==> src/rtl/pipe_stage_reg.sv <==
`default_nettype none
// ============================================================================
// Module   : pipe_stage_reg
// Brief    : Inter-stage pipeline register with valid, stall, flush and a
//            saturating Tnew countdown. Define STAGE_STATS_EN to add
//            stall/bubble event counters.
// Revision : 1.0 - initial release
// ============================================================================
module pipe_stage_reg #(
    parameter int unsigned DATA_W   = 64,
    parameter int unsigned TNEW_W   = 2,
    parameter logic [31:0] RESET_PC = 32'h0000_3000,
    parameter bit          DEC_TNEW = 1'b1
) (
    input  logic              clk,
    input  logic              reset,
    input  logic              stall,
    input  logic              flush,
    input  logic              in_valid,
    input  logic [31:0]       in_ins,
    input  logic [31:0]       in_pc,
    input  logic [DATA_W-1:0] in_payload,
    input  logic [4:0]        in_a3,
    input  logic              in_we,
    input  logic [TNEW_W-1:0] in_tnew,
    output logic              out_valid,
    output logic [31:0]       out_ins,
    output logic [31:0]       out_pc,
    output logic [31:0]       out_pc8,
    output logic [DATA_W-1:0] out_payload,
    output logic [4:0]        out_a3,
    output logic              out_we,
    output logic [TNEW_W-1:0] out_tnew
`ifdef STAGE_STATS_EN
    ,
    output logic [31:0]       stall_cnt,
    output logic [31:0]       bubble_cnt
`endif
);

    logic [TNEW_W-1:0] w_tnew_adv;
    logic              w_we_adv;

    generate
        if (DEC_TNEW) begin : g_tnew_dec
            // Saturate at zero so a finished producer never reads as "far away".
            assign w_tnew_adv = (in_tnew == '0) ? '0 : in_tnew - TNEW_W'(1);
        end else begin : g_tnew_pass
            assign w_tnew_adv = in_tnew;
        end
    endgenerate

    assign w_we_adv = in_we & in_valid & (in_a3 != 5'd0);
    assign out_pc8  = out_pc + 32'd8;

    always_ff @(posedge clk) begin
        if (reset) begin
            out_valid   <= 1'b0;
            out_ins     <= 32'd0;
            out_pc      <= RESET_PC;
            out_payload <= '0;
            out_a3      <= 5'd0;
            out_we      <= 1'b0;
            out_tnew    <= '0;
        end else if (flush) begin
            // Bubble keeps the upstream PC for later EPC use.
            out_valid   <= 1'b0;
            out_ins     <= 32'd0;
            out_pc      <= in_pc;
            out_payload <= '0;
            out_a3      <= 5'd0;
            out_we      <= 1'b0;
            out_tnew    <= '0;
        end else if (!stall) begin
            out_valid   <= in_valid;
            out_ins     <= in_valid ? in_ins : 32'd0;
            out_pc      <= in_pc;
            out_payload <= in_payload;
            out_a3      <= in_a3;
            out_we      <= w_we_adv;
            out_tnew    <= in_valid ? w_tnew_adv : '0;
        end
    end

`ifdef STAGE_STATS_EN
    always_ff @(posedge clk) begin
        if (reset) begin
            stall_cnt  <= 32'd0;
            bubble_cnt <= 32'd0;
        end else begin
            if (!flush && stall)
                stall_cnt <= stall_cnt + 32'd1;
            if (flush || (!stall && !in_valid))
                bubble_cnt <= bubble_cnt + 32'd1;
        end
    end
`endif

endmodule
`default_nettype wire

==> config.mk <==
export PLATFORM = asap7
export DESIGN_NAME = pipe_stage_reg
export DESIGN_NICKNAME = d
export VERILOG_FILES = /design/src/rtl/pipe_stage_reg.sv
export SDC_FILE = /design/constraint.sdc
export NUM_CORES = 1
export LEC_CHECK = 0
export ABC_AREA = 0
export BUFFER_PORTS_ARGS = -buffer_cell BUFx4_ASAP7_75t_R
export CORE_UTILIZATION = 45
export CORNER = BC
export CTS_CLUSTER_DIAMETER = 5
export DETAILED_ROUTE_END_ITERATION = 8
export GPL_ROUTABILITY_DRIVEN = 0
export GPL_TIMING_DRIVEN = 0
export PLACE_DENSITY = 0.78
export SKIP_LAST_GASP = 1
export SYNTH_ARGS = -nofsm -noshare
export SYNTH_HDL_FRONTEND = slang
export SYNTH_SLANG_ARGS = --single-unit
==> constraint.sdc <==
# times in ps, capacitances in fF
create_clock -name clk -period 702 [get_ports clk]
set_input_delay 140.4 -clock clk [delete_from_list [all_inputs] [get_ports clk]]
set_output_delay 140.4 -clock clk [all_outputs]
set_load 3 [all_outputs]
== Yosys cells after proc, flatten, opt, wreduce, memory -nomap -nowiden ==
Index checks and enable logic that the tools add are counted.

* Bitwise logic cells: 2
* $add $sub $neg: 2
* Reductions and logical operators: 3
* Equal/unequal tests: 1
* Mux-type cells: 5

{| class="wikitable"
|+ Operators by type and width
! kind !! number
|-
| $mux W32 || 3
|-
| $add A32 B4 Y32 const B || 1
|-
| $reduce_bool A5 Y1 || 1
|-
| $mux W2 || 2
|-
| $and A1 B1 Y1 || 2
|-
| $logic_not A2 Y1 || 1
|-
| $ne A2 B1 Y1 const B || 1
|-
| $reduce_or A2 Y1 || 1
|-
| $sub A2 B1 Y2 const B || 1
|}

* Register bits after elaboration: 137
* Output and inout port bits: 169
* Bits of input ports: 141

== Depth between registers and ports, before layout ==
Gate-level depths: netlist of run 1.

* Word-level depth: 3
* Mapped depth: 5
* Depth with buffers taken out: 4

== Worst setup path before layout of run 1 ==
Ideal clock, no wire load.

* Path kind: reg-to-output
* Start: reg out_pc[3]
* End: out out_pc8[31]
* Setup slack: 351.6 ps
* Arrival time: 210.0 ps
* Stages on the path, launching flop included: 6
* Cell sequence: DFFHQNx1 > OR5x1 > OR4x2 > BUFx6f > OR4x1 > XNOR2x1

* Word-level cells in the longest chain between the ends: 1

{| class="wikitable"
|+ Ends and longest elaborated chain
! what !! RTL line !! RTL
|-
| start: declaration || 28 || <nowiki>output logic [31:0] out_pc,</nowiki>
|-
| start signal: assignment || 69 || <nowiki>out_pc <= in_pc;</nowiki>
|-
| start signal: assignment || 77 || <nowiki>out_pc <= in_pc;</nowiki>
|-
| $add A32 B4 Y32 || 54 || <nowiki>assign out_pc8 = out_pc + 32'd8;</nowiki>
|-
| end: declaration || 29 || <nowiki>output logic [31:0] out_pc8,</nowiki>
|}

Every way passes these cells.

== Worst setup path after layout of run 1 ==
Same ends and word-level chain as after synthesis.

==> results of run 1 <==
## synthesized netlist by cell type, types with 7 or more instances
cell type / number
OR4x1_ASAP7_75t_R: 11
OA211x2_ASAP7_75t_R: 99
AO22x1_ASAP7_75t_R: 32
BUFx2_ASAP7_75t_R: 51
AO21x1_ASAP7_75t_R: 7
OR3x1_ASAP7_75t_R: 44
AND2x2_ASAP7_75t_R: 42
INVx1_ASAP7_75t_R: 141
XNOR2x2_ASAP7_75t_R: 12
OR2x2_ASAP7_75t_R: 73
DFFHQNx1_ASAP7_75t_R: 137
## tightest hold or removal path, stage by stage, from the launching register on
cell and delay [ps]:
DFFHQNx1_ASAP7_75t_R 35, INVx1_ASAP7_75t_R 7, OA211x2_ASAP7_75t_R 21
## registers in the layout, summed over array words and instances (netlist names)
register and flops:
out_a3 5, out_ins 32, out_payload 64, out_pc 32, out_tnew 2, out_valid 1, out_we 1
## cell type report
cell class / instances / area (sq um) / area share (%)
flip-flops and latches: 137 / 39.9 / 31.3
multi-input cells: 353 / 37.2 / 29.1
repair buffers: 308 / 31.4 / 24.6
inverters: 141 / 6.17 / 4.83
clock buffers: 23 / 4.94 / 3.87
plain buffers: 52 / 3.86 / 3.03
well taps: 102 / 2.97 / 2.33
clock inverters: 9 / 1.08 / 0.846
## layer usage
metal  GRT usage (%)  share of wire, %
M6                 0                 0
M7                 0                 0
M4              6.48                14
M3              20.0                42
M2              21.7                33
M5              6.72                11
## report_power, final
part           leakage, nW  internal (mW)  switching, mW  total [mW]
Combinational         59.9         0.0861         0.0581       0.144
Sequential            22.2          0.309        0.00738       0.316
Clock                 5.43          0.207          0.132       0.339
Total                 87.6          0.602          0.198       0.800
## kinds of logic (layout without fill, tap and decap cells)
group | after synthesis | in the layout | share of synthesized area [%]
and+or+nand+nor | 186 | 186 | 19.3
xor gates and xnor gates | 16 | 16 | 2.99
AOI/OAI and AO/OA | 151 | 151 | 20.4
DFF | 137 | 137 | 45.8
buffers and inverters | 193 | 533 | 11.5
## worst paths after layout
path,start,to,depth (start not counted)
setup / recovery,out_pc[3],out_pc8[31],6
hold / removal,out_payload[63],out_payload[63],2
setup reg to reg,out_pc[15],out_pc[15],3
hold reg to reg,out_payload[63],out_payload[63],2
==> reports/metrics.cfg, run 1 <==
[outcome]
status = finished clean

[cts]
clock_tree_from_tritoncts = built
cts_htree_levels = 4
clock_input_transition_at_the_sequential_cells_of_the_worst_setup_and_hold_paths_ps = 12
tritoncts.num_buffers = 17
clock_sink_count = 137
worstSkewPairLatency_ps = 61
root_buffer_master = BUFx4_ASAP7_75t_R
post-cts-setup-buffer-count = 0
cts_hold_buf = 0
post_cts_resize_count = 0
cts_buffer_depth = 2

[timing]
fin_setup_tns_ps = 0
finalWorstSetupSlack_ps = 261
final_hold_vio_count = 0
timing.max_slew.rel_slack_pct = 85.9
timing_max_transition_violations_final = 0
finClkSkew_ps = 0
rsz0062_at_grt = false
timing.hold.ws_ps = 51.4
min_period_over_period_pct = 62.8
worstMarginPinSlew_ps = 45.3
fmax_ghz = 2.27
timing.final.crit_period_ps = 441
finalSetupViolCount = 0

[cells_and_area]
final_area_sq_um = 128
mostFrequentLayoutCells = BUFx4_ASAP7_75t_R, INVx1_ASAP7_75t_R, DFFHQNx1_ASAP7_75t_R
post_layout_nonfiller_instances = 1125
area.growth.synth_to_final_pct = 46.4
fin_nets = 1151
layout_commonest_cell = BUFx4_ASAP7_75t_R
finish.utilization_pct = 66.8
drive_above_1_share_pct = 61.2
fillCellCount = 1033
antenna-diode-count = 0

[worst_setup_path]
classification_of_the_worst_setup_path = reg -> out
crit_buf_inv = 2
r2r_setup_slack_ps = 588
cp.arrival_ps = 300
crit_fanout = 10
critical_path.slowest_cell = DFFHQNx1_ASAP7_75t_R
endpoint_kind = output pin
cp.required_ps = 562
cp_top_family = simple AND/OR/NAND/NOR gates
critical_path.cell_chain = OR5x1 > OR4x2 > BUFx6f > OR4x1 > XNOR2x1 > BUFx4
critical_path.max_stage_delay_ps = 49
worst_setup_path_start_kind = flip-flop

[drt]
m2Wirelength_um = 762
route.m4.wl_um = 330
dr.pass1.iters = 3
final_antenna_net_count = 0
via_per_inst = 6.40
wire_per_inst_um = 2.05
vias = 7197
m3WireLength_um = 967
remaining_drc_errors = 0
drtIter0Drc = 116
routed_wl_um = 2300

[synthesis]
synth_top_cells_by_area = DFFHQNx1_ASAP7_75t_R, OA211x2_ASAP7_75t_R, OR2x2_ASAP7_75t_R, INVx1_ASAP7_75t_R, AO22x1_ASAP7_75t_R
synth_top_cell_area_share_pct = 45.8
flip_flop_and_latch_count_after_synthesis = 137
synth_flop_cell = DFFHQNx1_ASAP7_75t_R
yosys_warnings = 1
post-synth-top-area-cell = DFFHQNx1_ASAP7_75t_R
syn_area_per_cell_sq_um = 0.128
syn-instance-count = 683
library_cells_used_by_synthesis = 23
synth_nets = 824
synth-seq-area-share_pct = 45.8
mappedNetlistArea_sq_um = 87.2
synth_async_sr_flop_share_pct = 0

[placed_design]
detailed_place.area_sq_um = 122
portBuffers = 308
placedCellCount = 1093
preCtsSetupSlack_ps = 328
post-dp-hpwl_um = 1870

[power_and_ir_drop]
cellLeakagePower_nw = 87.6
post-layout-total-power_mw = 0.800
p_per_area_nw_per_um2 = 6270
max-vdd-ir-drop_mv = 2.36

[die]
placementRows = 51
floorplan.initialDensity_pct = 45.6
core_region_area_sq_um = 191
fp.dieH_um = 15.9
dieArea_sq_um = 253
io-pin-count = 310
die_width_um = 15.9

[min_path]
min_path_type = reg -> reg

[global_route]
global_route_total_overflow = 0
track_usage_pct = 11.0
grt_max_degree = 17
first_pass_grt_wire_length_um = 3490
first_global_vias = 7010

[run]
max_cap_viol_count = 0

(Power assumes the default switching activity.)
==> run 2: changes to the inputs <==
--- a/config.mk
+++ b/config.mk
@@ -5,7 +5,7 @@
 export SDC_FILE = /design/constraint.sdc
 export NUM_CORES = 1
 export LEC_CHECK = 0
-export ABC_AREA = 0
+export ABC_AREA = 1
 export BUFFER_PORTS_ARGS = -buffer_cell BUFx4_ASAP7_75t_R
 export CORE_UTILIZATION = 45
 export CORNER = BC
@@ -13,7 +13,7 @@
 export DETAILED_ROUTE_END_ITERATION = 8
 export GPL_ROUTABILITY_DRIVEN = 0
 export GPL_TIMING_DRIVEN = 0
-export PLACE_DENSITY = 0.78
+export PLACE_DENSITY = 0.8
 export SKIP_LAST_GASP = 1
 export SYNTH_ARGS = -nofsm -noshare
 export SYNTH_HDL_FRONTEND = slang
==> constraint.sdc (replaced) <==
# times in ps, capacitances in fF
create_clock -name clk -period 380 [get_ports clk]
set_input_delay 76 -clock clk [delete_from_list [all_inputs] [get_ports clk]]
set_output_delay 76 -clock clk [all_outputs]
set_load 3 [all_outputs]
==> run 2 against run 1 <==
Compared with the run above:
- die area grew 4.4%
- sequential power up 85%
- largest cell class is now multi-input combinational cells
- cell area increased by 3.7%
- worst hold slack worse by 18 ps
- critical path type unchanged
- clock power grew 77%
- clock skew is the same
- sequential share of layout area fell by 1.1 points
==> reports/metrics.cfg, run 2 <==
[cells_and_area]
top_register = out_payload  ; unchanged
drive_above_1_share_pct = 61.4  ; was 61.2%
mostFrequentLayoutCells = BUFx4_ASAP7_75t_R, OA21x2_ASAP7_75t_R, INVx1_ASAP7_75t_R  ; was BUFx4_ASAP7_75t_R, INVx1_ASAP7_75t_R, DFFHQNx1_ASAP7_75t_R
registers_with_the_highest_flip_flop_counts = out_payload x64, out_ins x32, out_pc x32  ; unchanged
number_of_flip_flops_under_the_largest_register_name = 64  ; unchanged
layout_commonest_cell = BUFx4_ASAP7_75t_R  ; unchanged
area.growth.synth_to_final_pct = 44.6  ; was 46.4%
fillCellCount = 1023  ; was 1033
post_layout_nonfiller_instances = 1170  ; was 1125
antenna-diode-count = 0  ; unchanged
fin_nets = 1195  ; was 1151

[worst_setup_path]
crit_buf_inv = 1  ; was 2
critical_path.cell_chain = NOR2x2 > NAND2x2 > NOR2x2 > NAND2x1 > NOR2x1 > XOR2x2 > BUFx4  ; was OR5x1 > OR4x2 > BUFx6f > OR4x1 > XNOR2x1 > BUFx4
critical-path-top-cell-by-count = NOR2x2_ASAP7_75t_R
cp.arrival_ps = 253  ; was 300 ps
critical_path.max_stage_delay_ps = 50  ; was 49 ps
r2r_setup_slack_ps = 271  ; was 588 ps
reg2reg_from = out_pc[24]  ; was out_pc[15]
classification_of_the_worst_setup_path = reg -> out  ; unchanged
worstSetupPathDepth = 7  ; was 6
cp_top_family = simple AND/OR/NAND/NOR gates  ; unchanged
cp.required_ps = 304  ; was 562 ps
critical_path.slowest_cell = DFFHQNx1_ASAP7_75t_R  ; unchanged
depth_of_the_most_critical_reg_to_reg_path = 3  ; unchanged
rr_endpoint = out_pc[24]  ; was out_pc[15]
worst_setup_path_start_kind = flip-flop  ; unchanged
endpoint_kind = output pin  ; unchanged
crit_fanout = 7  ; was 10

[min_path]
hold_path_depth = 2  ; unchanged
hold_start = in_pc[10]  ; was out_payload[63]
hold_end = out_pc[10]  ; was out_payload[63]
min_path_type = in -> reg  ; was reg -> reg

[power_and_ir_drop]
switching_share_pct = 26.4  ; was 24.7%
cellLeakagePower_nw = 86.8  ; was 87.6 nW
power.net_switching_mw = 0.388  ; was 0.198 mW
seqPwrFrac_pct = 39.9  ; was 39.5%
pwr-share-comb_pct = 19.1  ; was 18.0%
max-vdd-ir-drop_mv = 4.90  ; was 2.36 mV
pwr-share-clk_pct = 41.0  ; was 42.4%
internal_power_mw = 1.08  ; was 0.602 mW
p_per_area_nw_per_um2 = 11100  ; was 6270 nW/um^2

[cts]
post_cts_resize_count = 0  ; unchanged
clock_input_transition_at_the_sequential_cells_of_the_worst_setup_and_hold_paths_ps = 12  ; about the same
worstSkewPairLatency_ps = 62  ; was 61 ps
cts_hold_buf = 0  ; unchanged
root_buffer_master = BUFx4_ASAP7_75t_R  ; unchanged
cts_htree_levels = 4  ; unchanged
tritoncts.num_buffers = 17  ; unchanged
clock_sink_count = 137  ; unchanged
cts_buffer_depth = 2  ; unchanged
post-cts-setup-buffer-count = 0  ; unchanged
clock_tree_from_tritoncts = built  ; unchanged

[timing]
fin_setup_tns_ps = 0  ; unchanged
timing.final.crit_period_ps = 329
fmax_ghz = 3.04
rsz0062_at_grt = false  ; unchanged
finalSetupViolCount = 0  ; unchanged
timing_max_transition_violations_final = 0  ; unchanged
final_hold_vio_count = 0  ; unchanged
timing.max_slew.rel_slack_pct = 85.3  ; was 85.9%
min_period_over_period_pct = 86.5
worstMarginPinSlew_ps = 47.1  ; was 45.3 ps
timing.hold.ws_ps = 33.8  ; was 51.4 ps
finClkSkew_ps = 0  ; unchanged

[synthesis]
yosys-top-cells-count = OA21x2_ASAP7_75t_R, INVx1_ASAP7_75t_R, DFFHQNx1_ASAP7_75t_R, NOR2x1_ASAP7_75t_R, BUFx2_ASAP7_75t_R  ; was INVx1_ASAP7_75t_R, DFFHQNx1_ASAP7_75t_R, OA211x2_ASAP7_75t_R, OR2x2_ASAP7_75t_R, BUFx2_ASAP7_75t_R
syn-instance-count = 727  ; was 683
flip_flop_and_latch_count_after_synthesis = 137  ; unchanged
yosys_warnings = 1  ; unchanged
synth.most_common_cell = OA21x2_ASAP7_75t_R  ; was INVx1_ASAP7_75t_R
synth_async_sr_flop_share_pct = 0  ; unchanged
synth_top_cells_by_area = DFFHQNx1_ASAP7_75t_R, OA21x2_ASAP7_75t_R, INVx1_ASAP7_75t_R, NOR2x1_ASAP7_75t_R, AO22x1_ASAP7_75t_R  ; was DFFHQNx1_ASAP7_75t_R, OA211x2_ASAP7_75t_R, OR2x2_ASAP7_75t_R, INVx1_ASAP7_75t_R, AO22x1_ASAP7_75t_R
library_cells_used_by_synthesis = 22  ; was 23
synth-seq-area-share_pct = 43.6  ; was 45.8%
post-synth-top-area-cell = DFFHQNx1_ASAP7_75t_R  ; unchanged
synth_flop_cell = DFFHQNx1_ASAP7_75t_R  ; unchanged
synth_top_cell_area_share_pct = 43.6  ; was 45.8%
syn_area_per_cell_sq_um = 0.126  ; was 0.128 sq um
synth_nets = 868  ; was 824
mappedNetlistArea_sq_um = 91.6  ; was 87.2 sq um

[outcome]
status = finished clean  ; unchanged

[placed_design]
placedCellCount = 1139  ; was 1093
portBuffers = 308  ; unchanged
post-dp-hpwl_um = 1950  ; was 1870 um

[drt]
via_per_inst = 6.15  ; was 6.40
routed_wl_um = 2350  ; was 2300 um
remaining_drc_errors = 0  ; unchanged
final_antenna_net_count = 0  ; unchanged
dr.pass1.iters = 4  ; was 3
vias = 7199  ; was 7197
drtIter0Drc = 146  ; was 116
wire_per_inst_um = 2.01  ; was 2.05 um

[die]
fp.dieH_um = 16.3  ; was 15.9 um
core_region_area_sq_um = 199  ; was 191 sq um
placementRows = 52  ; was 51
dieArea_sq_um = 265  ; was 253 sq um
die_width_um = 16.3  ; was 15.9 um
floorplan.initialDensity_pct = 45.9  ; was 45.6%
io-pin-count = 310  ; unchanged

[run]
max_cap_viol_count = 0  ; unchanged

[global_route]
track_usage_pct = 10.9  ; was 11.0%
global_route_total_overflow = 0  ; unchanged
grt_max_degree = 17  ; unchanged
first_global_vias = 7304  ; was 7010
first_pass_grt_wire_length_um = 3620  ; was 3490 um

-- run 2: cell count changes in the layout (fill, tap and decap cells not counted), sizes merged, moves of 7 or more --
cell | before | now
OA21 | 6 | 198
OA211 | 99 | 0
OR2 | 73 | 1
NOR2 | 6 | 51
OR3 | 44 | 0
NAND2 | 0 | 31
XOR2 | 1 | 25
XNOR2 | 15 | 0
BUF | 383 | 372
OR4 | 12 | 1
INV | 149 | 156
-- run 2: kinds of logic (layout without fill, tap and decap cells) --
logic type,count (synthesis),in the layout,synth area share [%]
buffers and inverters,193,532,10.8
AOI/OAI and AO/OA,242,242,28.0
and+or+nand+nor,130,130,13.2
xor gates and xnor gates,25,25,4.38
DFF,137,137,43.6
-- run 2: routing by layer --
metal	vias up	track usage [%]	wire (um)
M1	2939	-	-
M2	3579	20.9	798
M3	496	18.6	939
M4	185	8.60	386
M5	0	6.19	227
M6	0	0	0
M7	-	0	0
-- run 2: worst max-delay path by stage --
stage | from | to | slack [ps]
CTS | out_pc[3] | out_pc8[31] | 49
detailed placement | out_pc[3] | out_pc8[31] | 116
finish | out_pc[3] | out_pc8[20] | 51
global placement | out_pc[3] | out_pc8[20] | 117
floorplan | out_pc[3] | out_pc8[20] | 133
global route | out_pc[3] | out_pc8[20] | 40
-- run 2: power by group through the flow --
| stage | Combinational [mW] | Sequential [mW] | Clock (mW) |
|---|---|---|---|
| 2_1_floorplan | 0.155 | 0.601 | 0 |
| 3_3_place_gp | 0.280 | 0.602 | 0 |
| 3_5_place_dp | 0.281 | 0.603 | 0 |
| 4_1_cts | 0.282 | 0.586 | 0.605 |
| 5_1_grt | 0.291 | 0.587 | 0.626 |
| 6_report | 0.280 | 0.586 | 0.601 |
-- run 2: area by class of cell --
type	count	area, sq um	share of cell area [%]
tap	104	3.03	2.29
inverter	148	6.53	4.94
multi-input combinational	397	41.7	31.5
sequential	137	39.9	30.2
timing repair buffer	308	31.4	23.7
buffer	45	3.35	2.53
clock inverter	12	2.08	1.58
clock buffer	19	4.24	3.21
-- run 2: metrics by stage --
stage                     power, mW  util (%)  setup slack, ps  area [sq um]
after floorplan               0.756         -              133          91.6
after global placement        0.882      63.2              117           126
after detailed placement      0.883      63.2              116           126
after CTS                      1.47      66.4             49.2           132
after global routing           1.50      66.4             39.9           132
final                          1.47      66.4             51.2           132
==> run 3: changes to the inputs <==
--- a/config.mk
+++ b/config.mk
@@ -13,6 +13,7 @@
 export DETAILED_ROUTE_END_ITERATION = 8
 export GPL_ROUTABILITY_DRIVEN = 0
 export GPL_TIMING_DRIVEN = 0
+export MAX_ROUTING_LAYER = M5
 export PLACE_DENSITY = 0.8
 export SKIP_LAST_GASP = 1
 export SYNTH_ARGS = -nofsm -noshare
==> run 3 against run 2 <==
Compared with the run above:
- clock power about the same
- non-clock buffer count unchanged
- flip-flop and latch count unchanged
- register-to-register slack about the same
- fmax about the same
==> reports/metrics.cfg, run 3 (same netlist as run 2, synthesis figures left out) <==
[outcome]
status = finished clean  ; unchanged

[cts]
root_buffer_master = BUFx4_ASAP7_75t_R  ; unchanged
clock_tree_from_tritoncts = built  ; unchanged
cts_htree_levels = 4  ; unchanged
cts_buffer_depth = 2  ; unchanged
clock_input_transition_at_the_sequential_cells_of_the_worst_setup_and_hold_paths_ps = 13  ; was 12 ps
post_cts_resize_count = 0  ; unchanged
tritoncts.num_buffers = 17  ; unchanged
cts_hold_buf = 0  ; unchanged
clock_sink_count = 137  ; unchanged
worstSkewPairLatency_ps = 62  ; about the same
post-cts-setup-buffer-count = 0  ; unchanged

[worst_setup_path]
crit_fanout = 7  ; unchanged
cp.required_ps = 304  ; about the same
cp.arrival_ps = 252  ; was 253 ps
depth_of_the_most_critical_reg_to_reg_path = 3  ; unchanged
worst_setup_path_start_kind = flip-flop  ; unchanged
endpoint_kind = output pin  ; unchanged
classification_of_the_worst_setup_path = reg -> out  ; unchanged

[cells_and_area]
fin_nets = 1195  ; unchanged
post_layout_nonfiller_instances = 1170  ; unchanged
area.growth.synth_to_final_pct = 44.6  ; unchanged
layout_commonest_cell = BUFx4_ASAP7_75t_R  ; unchanged
top_register = out_payload  ; unchanged
number_of_flip_flops_under_the_largest_register_name = 64  ; unchanged
final_area_sq_um = 132  ; unchanged
mostFrequentLayoutCells = BUFx4_ASAP7_75t_R, OA21x2_ASAP7_75t_R, INVx1_ASAP7_75t_R  ; unchanged
antenna-diode-count = 0  ; unchanged
registers_with_the_highest_flip_flop_counts = out_payload x64, out_ins x32, out_pc x32  ; unchanged
drive_above_1_share_pct = 61.4  ; unchanged

[drt]
m3WireLength_um = 966  ; was 939 um
route.m4.wl_um = 366  ; was 386 um
via_per_inst = 6.14  ; was 6.15
remaining_drc_errors = 0  ; unchanged
drtIter0Drc = 111  ; was 146
dr.pass1.iters = 4  ; unchanged
routed_wl_um = 2350  ; about the same
m2Wirelength_um = 815  ; was 798 um
final_antenna_net_count = 0  ; unchanged
wire_per_inst_um = 2.01  ; about the same
vias = 7183  ; was 7199

[timing]
timing_max_transition_violations_final = 0  ; unchanged
timing.final.crit_period_ps = 328  ; was 329 ps
timing.max_slew.rel_slack_pct = 85.3  ; about the same
finalSetupViolCount = 0  ; unchanged
finClkSkew_ps = 0  ; unchanged
rsz0062_at_grt = false  ; unchanged
fmax_ghz = 3.04  ; about the same
final_hold_vio_count = 0  ; unchanged
min_period_over_period_pct = 86.4  ; was 86.5%
fin_setup_tns_ps = 0  ; unchanged
worstMarginPinSlew_ps = 47.2  ; was 47.1 ps

[die]
floorplan.initialDensity_pct = 45.9  ; unchanged
io-pin-count = 310  ; unchanged
placementRows = 52  ; unchanged
die_width_um = 16.3  ; unchanged
core_region_area_sq_um = 199  ; unchanged
fp.dieH_um = 16.3  ; unchanged
dieArea_sq_um = 265  ; unchanged

[power_and_ir_drop]
max-vdd-ir-drop_mv = 4.91  ; was 4.90 mV
cellLeakagePower_nw = 86.8  ; unchanged
p_per_area_nw_per_um2 = 11100  ; about the same

[run]
max_cap_viol_count = 0  ; unchanged

[placed_design]
portBuffers = 308  ; unchanged
post-dp-hpwl_um = 1950  ; unchanged
detailed_place.area_sq_um = 126  ; unchanged
placedCellCount = 1139  ; unchanged

[min_path]
min_path_type = in -> reg  ; unchanged
hold_path_depth = 2  ; unchanged

[global_route]
grt_max_degree = 17  ; unchanged
first_global_vias = 7304  ; unchanged
global_route_total_overflow = 0  ; unchanged
first_pass_grt_wire_length_um = 3610  ; was 3620 um
track_usage_pct = 14.1  ; was 10.9%

-- run 3: cell counts in the layout (fill, tap and decap cells not counted) --
No cell type changed its count.
-- run 3: worst max-delay path, stage by stage, from the launching register on --
cell and delay [ps]:
DFFHQNx1_ASAP7_75t_R 50, NOR2x2_ASAP7_75t_R 19, NAND2x2_ASAP7_75t_R 19, NOR2x2_ASAP7_75t_R 23, NAND2x1_ASAP7_75t_R 21, NOR2x1_ASAP7_75t_R 11
XOR2x2_ASAP7_75t_R 25, BUFx4_ASAP7_75t_R 19
-- run 3: final cells by class --
| cell class | count | area [sq um] |
|---|---|---|
| Timing Repair Buffer | 308 | 31.4 |
| Sequential cell | 137 | 39.9 |
| Fill cell | 1023 | 67.0 |
| Buffer | 45 | 3.35 |
| Inverter | 148 | 6.53 |
| Multi-Input combinational cell | 397 | 41.7 |
| Clock buffer | 19 | 4.24 |
| Tap cell | 104 | 3.03 |
| Clock inverter | 12 | 2.08 |
-- run 3: final timing paths --
check	startpoint	to	slack [ps]
setup / recovery	out_pc[3]	out_pc8[20]	52
hold / removal	in_pc[0]	out_pc[0]	34
setup reg to reg	out_pc[24]	out_pc[24]	271
hold reg to reg	out_payload[35]	out_payload[35]	46
-- run 3: power by group --
| part | switching [mW] | leakage [nW] | internal (mW) | total [mW] |
|---|---|---|---|---|
| registers | 0.0158 | 22.2 | 0.570 | 0.586 |
| logic | 0.115 | 59.4 | 0.165 | 0.280 |
| clock network | 0.257 | 5.11 | 0.343 | 0.600 |
| total | 0.388 | 86.8 | 1.08 | 1.47 |
-- run 3: routing by layer --
metal	GRT usage, %	share of wire, %
M2	20.9	35
M3	19.0	41
M4	8.48	16
M5	5.67	8.7
M6	-	0
M7	-	0
-- run 3: metrics by stage --
step,power (mW),hold slack (ps),worst slack (ps),util [%]
final,1.47,34.2,51.5,66.4
after global routing,1.50,30.0,39.7,66.4
after CTS,1.47,32.3,49.1,66.4
after detailed placement,0.883,45.5,116,63.2
after global placement,0.882,45.4,117,63.2
after floorplan,0.756,54.0,133,-
